<file path="src/rtl/opb_register_ppc2simulink.sv">
// rtl/opb_register_ppc2simulink.sv - OPB slave register written by the PPC, read by fabric logic
module opb_register_ppc2simulink #(
  parameter logic [31:0] C_BASEADDR   = 32'h01080200,
  parameter logic [31:0] C_HIGHADDR   = 32'h010802FF,
  parameter int          C_OPB_AWIDTH = 32,
  parameter int          C_OPB_DWIDTH = 32,
  parameter logic [31:0] C_INIT       = 32'h00000000,
  parameter              C_FAMILY     = "virtex5"
) (
  input  logic        OPB_Clk,
  input  logic        OPB_Rst,
  input  logic [0:31] OPB_ABus,
  input  logic [0:3]  OPB_BE,
  input  logic [0:31] OPB_DBus,
  input  logic        OPB_RNW,
  input  logic        OPB_select,
  input  logic        OPB_seqAddr,
  output logic [0:31] Sl_DBus,
  output logic        Sl_xferAck,
  output logic        Sl_errAck,
  output logic        Sl_retry,
  output logic        Sl_toutSup,
  output logic [31:0] user_data_out,
  output logic        user_data_valid
);

  typedef enum logic [1:0] {IDLE, ACK, GAP} state_t;

  state_t      state;
  state_t      state_next;
  logic        rnw_q;
  logic        reg_hit_q;
  logic [3:0]  be_q;       // be_q[3] is OPB_BE[0], the most significant lane
  logic [31:0] wdata_q;    // wdata_q[31] is OPB_DBus[0]
  logic [31:0] reg_q;
  logic [31:0] merged;
  logic        valid_q;
  logic        addr_hit;
  logic        reg_hit;
  logic        ack;
  logic        commit;
  logic        unused_inputs;

  // The burst hint and informational parameters have no effect on this slave.
  assign unused_inputs = ^{OPB_seqAddr, C_OPB_AWIDTH[0], C_OPB_DWIDTH[0], C_FAMILY[0]};

  assign addr_hit = OPB_select && (OPB_ABus >= C_BASEADDR) && (OPB_ABus <= C_HIGHADDR);
  assign reg_hit  = (OPB_ABus[0:29] == C_BASEADDR[31:2]);

  // State register.
  always_ff @(posedge OPB_Clk) begin
    if (OPB_Rst) begin
      state <= IDLE;
    end else begin
      state <= state_next;
    end
  end

  // Next state and ack; the GAP state keeps a long select from being acked twice in a row.
  always_comb begin
    state_next = state;
    ack        = 1'b0;
    case (state)
      IDLE: if (addr_hit) state_next = ACK;
      ACK: begin
        ack        = OPB_select;
        state_next = GAP;
      end
      GAP:     state_next = IDLE;
      default: state_next = IDLE;
    endcase
  end

  // Capture the request when it is accepted in IDLE.
  always_ff @(posedge OPB_Clk) begin
    if (OPB_Rst) begin
      rnw_q     <= 1'b0;
      reg_hit_q <= 1'b0;
      be_q      <= 4'h0;
      wdata_q   <= 32'h0;
    end else if ((state == IDLE) && addr_hit) begin
      rnw_q     <= OPB_RNW;
      reg_hit_q <= reg_hit;
      be_q      <= OPB_BE;
      wdata_q   <= OPB_DBus;
    end
  end

  assign commit = ack && !rnw_q && reg_hit_q;

  // Byte-lane merge: enabled lanes take write data, the rest keep the register value.
  always_comb begin
    merged = reg_q;
    for (int i = 0; i < 4; i++) begin
      if (be_q[i]) merged[8*i +: 8] = wdata_q[8*i +: 8];
    end
  end

  // Register update and valid strobe, both visible the cycle after the ack.
  always_ff @(posedge OPB_Clk) begin
    if (OPB_Rst) begin
      reg_q   <= C_INIT;
      valid_q <= 1'b0;
    end else begin
      valid_q <= commit;
      if (commit) reg_q <= merged;
    end
  end

  assign Sl_xferAck      = ack;
  assign Sl_DBus         = (ack && rnw_q && reg_hit_q) ? reg_q : 32'h0;
  assign Sl_errAck       = 1'b0;
  assign Sl_retry        = 1'b0;
  assign Sl_toutSup      = 1'b0;
  assign user_data_out   = reg_q;
  assign user_data_valid = valid_q;

endmodule

</file>
<file path="config.mk">
export PLATFORM = asap7
export DESIGN_NAME = opb_register_ppc2simulink
export DESIGN_NICKNAME = d
export VERILOG_FILES = /design/src/rtl/opb_register_ppc2simulink.sv
export SDC_FILE = /design/constraint.sdc
export NUM_CORES = 1
export LEC_CHECK = 0
export BUFFER_PORTS_ARGS = -buffer_cell BUFx2_ASAP7_75t_R
export CORE_ASPECT_RATIO = 0.9
export CORE_MARGIN = 1
export CORE_UTILIZATION = 53
export CORNER = WC
export CTS_BUF_LIST = BUFx8_ASAP7_75t_R
export DETAILED_ROUTE_END_ITERATION = 12
export PLACE_DENSITY = 0.82
export SKIP_CTS_REPAIR_TIMING = 1
export SLEW_MARGIN = 40
export SYNTH_ARGS = -nofsm -noshare
export SYNTH_HDL_FRONTEND = slang
export SYNTH_SLANG_ARGS = --single-unit
</file>
<file path="constraint.sdc">
# times in ps, capacitances in fF
create_clock -name OPB_Clk -period 490 [get_ports OPB_Clk]
set_clock_uncertainty 10 [all_clocks]
set_input_delay 24.5 -clock OPB_Clk [delete_from_list [all_inputs] [get_ports OPB_Clk]]
set_output_delay 24.5 -clock OPB_Clk [all_outputs]
set_load 2 [all_outputs]
</file>
==> flow_summary_export.csv, run 1 <==
group,metric,value,unit
place,gp_routability_congestion,0.622,
sta,setup_viol_count_final,0,
sta,max_freq,2.22,GHz
finish,multiInputGateArea,19.6,sq um
die,rows,34,
setup_path,rrSetupSlack,64,ps
synthesis,yosys_register_bits,73,
clock_tree,clk_latency,74,ps
setup_path,timing.reg2reg.worst_path_depth,6,
detailed_routing,detail_route.first_pass.iterations,3,
detailed_routing,detail_route.drc_violations,0,
setup_path,setup.worst_path.class,"flip-flop to output pin",
global_routing,grt_pass1_wl,1500,microns
setup_path,regToRegEndpoint,"wdata_q[14]",
die,initial_core_util,54.4,%
synthesis,synth_comb_area_leader,"compound AO/OA/AOI/OAI gates",
finish,finish.instance_area,59.9,sq um
finish,filler_cell_count,515,
die,fp.dieArea,141,sq um
sta,final_period_minus_worst_setup_slack,451,ps
detailed_routing,drtAntennaViolNets,0,
power,worst_vdd_drop,2.83,mV
global_routing,largest_net_degree_at_the_start_of_global_routing,40,
die,die-height,11.3,microns
setup_path,timing.critical_path.from,"state[1]",
die,floorplan.core_area,94.7,sq um
sta,rsz0062_at_grt,"no",
min_path,hold_path_depth,3,
power,static_leakage,818,nW
setup_path,worstPathMaxFanout,15,
finish,layout-drive-gt1-share,40.5,%
synthesis,synth_top_area_share,41.3,%
status,status,"finished, final reports clean",
place,placed_cell_area,56.9,sq um
die,ios,142,
clock_tree,clkSlewWorstSetupHoldPaths,23,ps
synthesis,postSynthCellCount,418,
finish,regArea,21.3,sq um
place,placedCellCount,562,
synthesis,area_of_the_mapped_netlist,51.5,sq um
detailed_routing,route.vias.total,3577,
detailed_routing,drt-initial-drc-count,84,
detailed_routing,drt-m2-wl,328,microns
detailed_routing,route.detailed.wl_per_inst,1.60,microns
clock_tree,clkSinkCount,73,
global_routing,first_global_vias,3529,
synthesis,syn_avg_cell_area,0.123,sq um
detailed_routing,route.detailed.vias_per_inst,6.13,
setup_path,beginning_of_the_worst_register_to_register_path,"state[1]",
clock_tree,htree_levels,3,
sta,timing.slew.headroom,50.0,%
clock_tree,tritoncts_clock_tree,"done",
sta,setup-tns-final,0,ps
sta,slew_at_the_pin_closest_to_its_max_slew_limit,160,ps
synthesis,yosys.area.top_type,"DFFHQNx1_ASAP7_75t_R",
setup_path,worstSetupEndpointType,"output pin",
synthesis,synthAdderAreaFrac,0,%
detailed_routing,detail_route.wirelength,936,microns
setup_path,critical_path.startpoint_type,"flip-flop",
power,power.density_cell_area,4430,mW/mm^2
sta,final_max_slew_viol_count,0,
finish,layout.core_utilization,63.3,%
clock_tree,cts_inserted_buffers,9,
place,io_buffer_count,135,
setup_path,critPathRequiredTime,456,ps
finish,layout_nets,584,
min_path,min_delay_worst_endpoint,"wdata_q[28]",
finish,number_of_antenna_diodes,0,
min_path,min_from,"OPB_DBus[3]",
detailed_routing,m4WireLength,126,microns
min_path,min_path_type,"input pin to flip-flop",
die,dieWidth,12.4,microns
synthesis,synth_compound_gate_area_share,21.6,%
place,place_hpwl,723,microns
flow_run,max_cap_viol_count,0,
finish,instances_no_fill,584,
global_routing,grt_util_all_layers,8.31,%
synthesis,synth_seq_area_share,41.3,%
sta,ratio_of_final_minimum_period_to_clock_period,92.1,%
finish,area_grow_syn2layout,16.4,%
detailed_routing,wl_m3,423,microns
synthesis,netlist-cell-type-count,19,
synthesis,netlist_top_cells_area,"DFFHQNx1_ASAP7_75t_R 41%, OA211x2_ASAP7_75t_R 8.4%, AOI21x1_ASAP7_75t_R 7.5%",
sta,final_hold_viol_count,0,
clock_tree,cts.path.max_buffers,2,
synthesis,yosys.area_share.xor_xnor,0,%
global_routing,grt_overflow_total,0,
synthesis,synth_simple_gate_area_share,16.5,%
setup_path,critPathArrivalTime,417,ps
synthesis,yosys_warnings,1,
clock_tree,root_buffer,"BUFx8_ASAP7_75t_R",
[cell usage in the layout (no fill, tap or decap), types with 2 or more instances in the layout]
master	n
AND3x1_ASAP7_75t_R	2
AO21x1_ASAP7_75t_R	32
AOI21x1_ASAP7_75t_R	33
BUFx2_ASAP7_75t_R	143
BUFx3_ASAP7_75t_R	3
BUFx8_ASAP7_75t_R	11
DFFHQNx1_ASAP7_75t_R	73
INVx1_ASAP7_75t_R	77
INVx2_ASAP7_75t_R	2
INVx3_ASAP7_75t_R	2
NOR2x1_ASAP7_75t_R	38
OA211x2_ASAP7_75t_R	37
OR2x2_ASAP7_75t_R	4
OR3x1_ASAP7_75t_R	38
OR4x1_ASAP7_75t_R	9
OR5x1_ASAP7_75t_R	2
TIELOx1_ASAP7_75t_R	3
[logic make-up after synthesis]
kind of cell,Yosys count
buffers and inverters,146
flip-flops,73
AO/OA/AOI/OAI,103
AND/OR/NAND/NOR,95
other,1
[worst max-delay path: stages (launching register included)]
cell                  delay [ps]
DFFHQNx1_ASAP7_75t_R          87
INVx1_ASAP7_75t_R             28
OR5x1_ASAP7_75t_R             71
BUFx3_ASAP7_75t_R             46
BUFx12_ASAP7_75t_R            54
NOR2x1_ASAP7_75t_R            18
BUFx2_ASAP7_75t_R             33
[worst max-delay path by stage]
stage                     cells after the start     endpoint
final                                         6  Sl_DBus[19]
after global routing                          6  Sl_DBus[18]
after CTS                                     5  Sl_DBus[19]
after detailed placement                      7   wdata_q[0]
after global placement                        7   wdata_q[9]
after floorplan                               8  wdata_q[16]
[metal layers]
layer / part of all wire (%) / vias to the layer above / global-route usage, %
M2: 35 / 1782 / 15.2
M6: 0 / 0 / 0
M1: - / 1499 / -
M4: 13 / 73 / 5.45
M5: 6.2 / 0 / 3.36
M3: 45 / 223 / 16.8
M7: 0 / - / 0
[synth_stat cells]
library cell,instances
AND2x2_ASAP7_75t_R,1
AND3x1_ASAP7_75t_R,2
AO21x1_ASAP7_75t_R,32
AOI21x1_ASAP7_75t_R,33
BUFx12f_ASAP7_75t_R,3
BUFx2_ASAP7_75t_R,35
BUFx3_ASAP7_75t_R,12
BUFx6f_ASAP7_75t_R,19
DFFHQNx1_ASAP7_75t_R,73
INVx1_ASAP7_75t_R,77
NOR2x1_ASAP7_75t_R,38
OA211x2_ASAP7_75t_R,37
OA22x2_ASAP7_75t_R,1
OR2x2_ASAP7_75t_R,4
OR3x1_ASAP7_75t_R,38
OR3x2_ASAP7_75t_R,1
OR4x1_ASAP7_75t_R,9
OR5x1_ASAP7_75t_R,2
TIELOx1_ASAP7_75t_R,1
[per-stage QoR]
| step | setup WS (ps) | total power [mW] | hold slack, ps |
|---|---|---|---|
| 2_1_floorplan | 63.2 | 0.151 | 30.5 |
| 3_3_place_gp | 55.6 | 0.159 | 55.1 |
| 3_5_place_dp | 54.2 | 0.159 | 54.7 |
| 4_1_cts | 31.5 | 0.267 | -26.9 |
| 5_1_grt | 25.4 | 0.272 | 9.96 |
| 6_report | 38.8 | 0.266 | 13.1 |
[sequential cells by signal (all words and copies together) (netlist names)]
name and cells:
state 2, user_data_out 32, be_q 4, rnw_q 1, wdata_q 32, user_data_valid 1
reg_hit_q 1
[report_power, final]
part           total [mW]  switching [mW]  internal (mW)
clock               0.112          0.0493         0.0623
combinational      0.0150         0.00596        0.00841
sequential          0.139   0.00000000332          0.139
[cell type report]
class / instances / area share, %
tap: 68 / 3.31
tie: 3 / 0.219
clock inverter: 5 / 0.584
clock buffer: 11 / 3.21
inverter: 77 / 5.62
multi-input combinational: 198 / 32.7
timing repair buffer: 149 / 18.8
sequential: 73 / 35.5
(Power assumes the default switching activity.)
==> run 2, diff against run 1 <==
--- a/config.mk
+++ b/config.mk
@@ -12,7 +12,7 @@
 export CORNER = WC
 export CTS_BUF_LIST = BUFx8_ASAP7_75t_R
 export DETAILED_ROUTE_END_ITERATION = 12
-export PLACE_DENSITY = 0.82
+export PLACE_DENSITY = 0.84
 export SKIP_CTS_REPAIR_TIMING = 1
 export SLEW_MARGIN = 40
 export SYNTH_ARGS = -nofsm -noshare
==> run 2 against run 1 <==
  * Via count fell by 0.81%
  * Hold slack got worse by 0.50 ps
  * Design area barely moved
  * Sequential power barely moved
  * Largest power group unchanged
==> flow_summary_export.csv, run 2 (synthesized netlist as in run 1, its figures left out) <==
group,metric,value,unit
setup_path,setup.worst_path.class,"flip-flop to output pin",
finish,layout.cells.most_common_list,"143 x BUFx2_ASAP7_75t_R, 77 x INVx1_ASAP7_75t_R, 73 x DFFHQNx1_ASAP7_75t_R, 38 x NOR2x1_ASAP7_75t_R, 38 x OR3x1_ASAP7_75t_R",
place,preCtsSetupSlack,58.0,ps
sta,setup-tns-final,0,ps
die,die-height,11.3,microns
detailed_routing,detail_route.wirelength,938,microns
finish,number_of_antenna_diodes,0,
power,power.share.clock,41.9,%
die,floorplan.core_area,94.7,sq um
sta,slew_at_the_pin_closest_to_its_max_slew_limit,174,ps
sta,setup_ws,16.0,ps
clock_tree,cts.path.max_buffers,2,
setup_path,timing.critical_path.buf_inv,5,
power,static_leakage,816,nW
detailed_routing,detail_route.drc_violations,0,
status,status,"finished, final reports clean",
clock_tree,clkSinkCount,73,
detailed_routing,route.detailed.wl_per_inst,1.61,microns
detailed_routing,route.detailed.vias_per_inst,6.08,
sta,final_period_minus_worst_setup_slack,474,ps
finish,instances_no_fill,584,
clock_tree,cts_inserted_buffers,9,
global_routing,largest_net_degree_at_the_start_of_global_routing,40,
power,switchingPower,54.9,uW
global_routing,first_global_vias,3506,
clock_tree,clk_latency,74,ps
finish,layout-drive-gt1-share,40.5,%
die,rows,34,
sta,final_hold_viol_count,0,
power,power.density_cell_area,4430,mW/mm^2
die,ios,142,
die,initial_core_util,54.4,%
die,fp.dieArea,141,sq um
power,power.sequential.fraction,52.4,%
flow_run,max_cap_viol_count,0,
global_routing,grt_util_all_layers,8.32,%
power,switching_share,20.7,%
clock_tree,root_buffer,"BUFx8_ASAP7_75t_R",
clock_tree,tritoncts_clock_tree,"done",
power,int_pwr,210,uW
detailed_routing,drt-initial-drc-count,127,
finish,mostFrequentLayoutCell,"BUFx2_ASAP7_75t_R",
setup_path,crit_path_max_cell_delay,80,ps
setup_path,worstPathMaxFanout,15,
finish,layout_nets,584,
place,gp_routability_congestion,0.601,
setup_path,critPathArrivalTime,440,ps
detailed_routing,detail_route.first_pass.iterations,4,
global_routing,grt_pass1_wl,1510,microns
setup_path,critical-path-top-delay-family,"buffers and inverters",
detailed_routing,drtAntennaViolNets,0,
global_routing,grt_overflow_total,0,
place,io_buffer_count,135,
power,power.share.combinational,5.7,%
place,place_hpwl,722,microns
sta,final_max_slew_viol_count,0,
setup_path,critical_path.startpoint_type,"flip-flop",
sta,timing.slew.headroom,45.6,%
sta,ratio_of_final_minimum_period_to_clock_period,96.7,%
sta,setup_viol_count_final,0,
setup_path,worst_path_most_repeated_cell,"BUFx6f_ASAP7_75t_R",
sta,finalHoldWorstSlack,12.6,ps
min_path,min_path_type,"input pin to flip-flop",
setup_path,worstSetupEndpointType,"output pin",
clock_tree,clkSlewWorstSetupHoldPaths,23,ps
setup_path,worstPathCellList,"INVx1 > OR5x1 > BUFx6f > BUFx6f > BUFx12 > NOR2x1 > BUFx2",
clock_tree,htree_levels,3,
place,placedCellCount,561,
setup_path,critPathRequiredTime,456,ps
setup_path,crit_path_top_delay_cell,"DFFHQNx1_ASAP7_75t_R",
power,worst_vdd_drop,1.94,mV
detailed_routing,route.vias.total,3548,
finish,area_grow_syn2layout,16.3,%
die,dieWidth,12.4,microns
sta,max_freq,2.11,GHz
sta,rsz0062_at_grt,"no",
## run 2: power by group through the flow
| stage | clock network (mW) | registers [mW] | logic (mW) |
|---|---|---|---|
| final | 0.111 | 0.139 | 0.0151 |
| after global routing | 0.116 | 0.139 | 0.0158 |
| after CTS | 0.112 | 0.139 | 0.0148 |
| after detailed placement | 0 | 0.144 | 0.0148 |
| after global placement | 0 | 0.144 | 0.0146 |
| after floorplan | 0 | 0.144 | 0.00740 |
## run 2: layout make-up
cell class | count | area, sq um
clock buffers | 11 | 1.92
multi-input cells | 198 | 19.6
fillers | 506 | 34.8
well taps | 68 | 1.98
flip-flops and latches | 73 | 21.3
inverters | 77 | 3.37
tie cells | 3 | 0.131
repair buffers | 149 | 11.2
clock inverters | 5 | 0.350
## run 2: path summary, 6_finish.rpt
| path | from | end | slack [ps] | depth (start not counted) |
|---|---|---|---|---|
| worst max-delay path | state[1] | Sl_DBus[14] | 16 | 7 |
| worst min-delay path | OPB_DBus[4] | wdata_q[27] | 13 | 3 |
| worst max register to register | state[0] | wdata_q[18] | 61 | 6 |
| worst min register to register | user_data_out[10] | user_data_out[10] | 76 | 1 |
## run 2: worst reg2reg max path: cells and delay by family, from the launching register on
family / cells / stage delay (ps)
DFF: 1 / 85
buffers and inverters: 2 / 98
AOI/OAI and AO/OA: 1 / 53
and+or+nand+nor: 3 / 176
## run 2: metal layers
metal	vias up	GRT usage [%]	wire length [microns]
M1	1499	-	-
M7	-	0	0
M5	0	4.38	68
M4	70	4.94	118
M6	0	0	0
M2	1758	15.9	348
M3	221	15.9	402
## run 2: stage by stage
| step | area (sq um) | utilization (%) | total power, mW |
|---|---|---|---|
| floorplan | 51.6 | - | 0.151 |
| global placement | 56.8 | 60.0 | 0.159 |
| detailed placement | 56.8 | 60.0 | 0.159 |
| CTS | 59.1 | 62.4 | 0.266 |
| global route | 59.9 | 63.2 | 0.271 |
| finish | 59.9 | 63.2 | 0.266 |
==> run 3, diff against run 2 <==
--- a/config.mk
+++ b/config.mk
@@ -8,11 +8,11 @@
 export BUFFER_PORTS_ARGS = -buffer_cell BUFx2_ASAP7_75t_R
 export CORE_ASPECT_RATIO = 0.9
 export CORE_MARGIN = 1
-export CORE_UTILIZATION = 53
+export CORE_UTILIZATION = 57
 export CORNER = WC
 export CTS_BUF_LIST = BUFx8_ASAP7_75t_R
 export DETAILED_ROUTE_END_ITERATION = 12
-export PLACE_DENSITY = 0.84
+export PLACE_DENSITY = 0.89
 export SKIP_CTS_REPAIR_TIMING = 1
 export SLEW_MARGIN = 40
 export SYNTH_ARGS = -nofsm -noshare
==> constraint.sdc (replaced) <==
# times in ps, capacitances in fF
create_clock -name OPB_Clk -period 550 [get_ports OPB_Clk]
set_clock_uncertainty 10 [all_clocks]
set_input_delay 27.5 -clock OPB_Clk [delete_from_list [all_inputs] [get_ports OPB_Clk]]
set_output_delay 27.5 -clock OPB_Clk [all_outputs]
set_load 2 [all_outputs]
==> run 3 against run 2 <==
  * Combinational power decreased by 11%
  * Worst setup slack improved by 53 ps
  * Global-route usage grew 0.52 points
  * Sequential share of layout area up 0.069 points
  * Hold slack gained 2.9 ps
  * Total power fell by 14%
  * Non-clock buffer count increased by 2
  * Largest power group unchanged
  * First-iteration DRC count is 35% lower
  * Count of clock-buffer cells in the layout fell by 2
  * Sequential power is 11% lower
  * Die area decreased by 5.8%
==> flow_summary_export.csv, run 3 (synthesized netlist as in run 1, its figures left out) <==
group,metric,value,unit
global_routing,largest_net_degree_at_the_start_of_global_routing,39,
die,initial_core_util,57.8,%
power,worst_vdd_drop,1.71,mV
min_path,min_from,"OPB_DBus[28]",
finish,layout_nets,586,
clock_tree,root_buffer,"BUFx8_ASAP7_75t_R",
setup_path,timing.critical_path.from,"state[1]",
die,floorplan.core_area,89.0,sq um
sta,max_freq,2.08,GHz
place,io_buffer_count,135,
global_routing,grt_pass1_wl,1540,microns
setup_path,crit_path_top_delay_cell,"DFFHQNx1_ASAP7_75t_R",
clock_tree,cts_inserted_buffers,9,
finish,area_grow_syn2layout,16.1,%
sta,setup_viol_count_final,0,
finish,mostFrequentLayoutCell,"BUFx2_ASAP7_75t_R",
setup_path,timing.reg2reg.worst_path_depth,8,
global_routing,grt_util_all_layers,8.84,%
setup_path,regToRegEndpoint,"wdata_q[22]",
detailed_routing,route.detailed.wl_per_inst,1.63,microns
finish,layout.cells.most_common_list,"146 x BUFx2_ASAP7_75t_R, 78 x INVx1_ASAP7_75t_R, 73 x DFFHQNx1_ASAP7_75t_R, 38 x NOR2x1_ASAP7_75t_R, 38 x OR3x1_ASAP7_75t_R",
power,power.density_cell_area,3820,mW/mm^2
power,design_power_total,228,uW
setup_path,worstPathCellList,"INVx1 > OR4x1 > OR3x2 > BUFx2 > BUFx6f > BUFx6f > OR3x1 > OA211x2",
clock_tree,cts.path.max_buffers,2,
global_routing,grt_overflow_total,0,
die,ios,142,
setup_path,worst_path_most_repeated_cell,"BUFx6f_ASAP7_75t_R",
sta,rsz0062_at_grt,"no",
sta,final_hold_viol_count,0,
detailed_routing,route.detailed.vias_per_inst,6.12,
detailed_routing,drt-initial-drc-count,83,
die,dieWidth,12.0,microns
detailed_routing,route.vias.total,3576,
sta,timing.slew.headroom,56.8,%
finish,number_of_antenna_diodes,0,
die,die-height,11.0,microns
detailed_routing,detail_route.wirelength,953,microns
setup_path,setup.worst_path.class,"flip-flop to flip-flop",
detailed_routing,detail_route.drc_violations,0,
flow_run,max_cap_viol_count,0,
finish,layout-drive-gt1-share,40.5,%
die,fp.dieArea,132,sq um
setup_path,critPathArrivalTime,539,ps
detailed_routing,detail_route.first_pass.iterations,4,
die,rows,33,
power,static_leakage,815,nW
sta,final_period_minus_worst_setup_slack,481,ps
setup_path,rrSetupSlack,69,ps
clock_tree,tritoncts_clock_tree,"done",
clock_tree,clkSlewWorstSetupHoldPaths,23,ps
place,gp_routability_congestion,0.600,
status,status,"finished, final reports clean",
sta,slew_at_the_pin_closest_to_its_max_slew_limit,138,ps
global_routing,first_global_vias,3575,
clock_tree,htree_levels,3,
sta,ratio_of_final_minimum_period_to_clock_period,87.4,%
setup_path,beginning_of_the_worst_register_to_register_path,"state[1]",
setup_path,crit_path_max_cell_delay,89,ps
setup_path,worstSetupEndpointType,"flip-flop",
setup_path,worstPathMaxFanout,17,
setup_path,critPathRequiredTime,609,ps
clock_tree,clkSinkCount,73,
min_path,min_path_type,"input pin to flip-flop",
setup_path,capture_point_of_the_critical_path,"wdata_q[22]",
detailed_routing,drtAntennaViolNets,0,
clock_tree,clk_latency,75,ps
sta,final_max_slew_viol_count,0,
sta,setup-tns-final,0,ps
place,place_hpwl,745,microns
setup_path,critical_path.startpoint_type,"flip-flop",
-- run 3: area by class of cell --
| class | instances | area (sq um) |
|---|---|---|
| clock buffer | 9 | 1.57 |
| tap | 66 | 1.92 |
| fill | 479 | 29.2 |
| tie | 3 | 0.131 |
| inverter | 77 | 3.37 |
| clock inverter | 7 | 0.452 |
| multi-input combinational | 198 | 19.6 |
| sequential | 73 | 21.3 |
| timing repair buffer | 151 | 11.4 |
-- run 3: where the power goes --
part	switching, mW	leakage (nW)	internal (mW)
sequential	0.00000000302	182	0.124
combinational	0.00532	597	0.00749
clock	0.0439	35.7	0.0466
total	0.0492	815	0.178
-- run 3: worst min-delay path by stage --
stage	end	slack, ps	depth (start not counted)
5_1_grt	wdata_q[27]	13	3
2_1_floorplan	reg_hit_q	33	2
3_5_place_dp	reg_hit_q	59	3
3_3_place_gp	reg_hit_q	58	3
4_1_cts	reg_hit_q	-22	3
6_report	wdata_q[3]	15	3
-- run 3: worst max-delay path: cells and delay by family, from the launching register on --
family	cells	cell delay [ps]
AO/OA/AOI/OAI	1	54
buffers and inverters	4	159
AND/OR/NAND/NOR	3	156
flip-flops	1	89
-- run 3: routing by layer --
metal	routed length (microns)	GRT usage, %	part of all wire (%)	up-vias
M1	-	-	-	1503
M4	118	4.87	12	69
M5	58	4.56	6.1	0
M2	337	16.7	35	1761
M7	0	0	0	-
M6	0	0	0	0
M3	437	17.4	46	243
-- run 3: stage by stage --
step | area, sq um | setup slack [ps] | util (%) | hold slack, ps | std cells
final | 59.8 | 69.3 | 67.1 | 15.5 | 584
after global routing | 59.8 | 56.1 | 67.1 | 13.0 | 584
after CTS | 58.8 | 86.6 | 66.1 | -22.0 | 576
after detailed placement | 56.8 | 85.4 | 63.8 | 58.9 | 560
after global placement | 56.8 | 89.5 | 63.8 | 58.0 | 560
after floorplan | 51.6 | 123 | - | 33.5 | 420
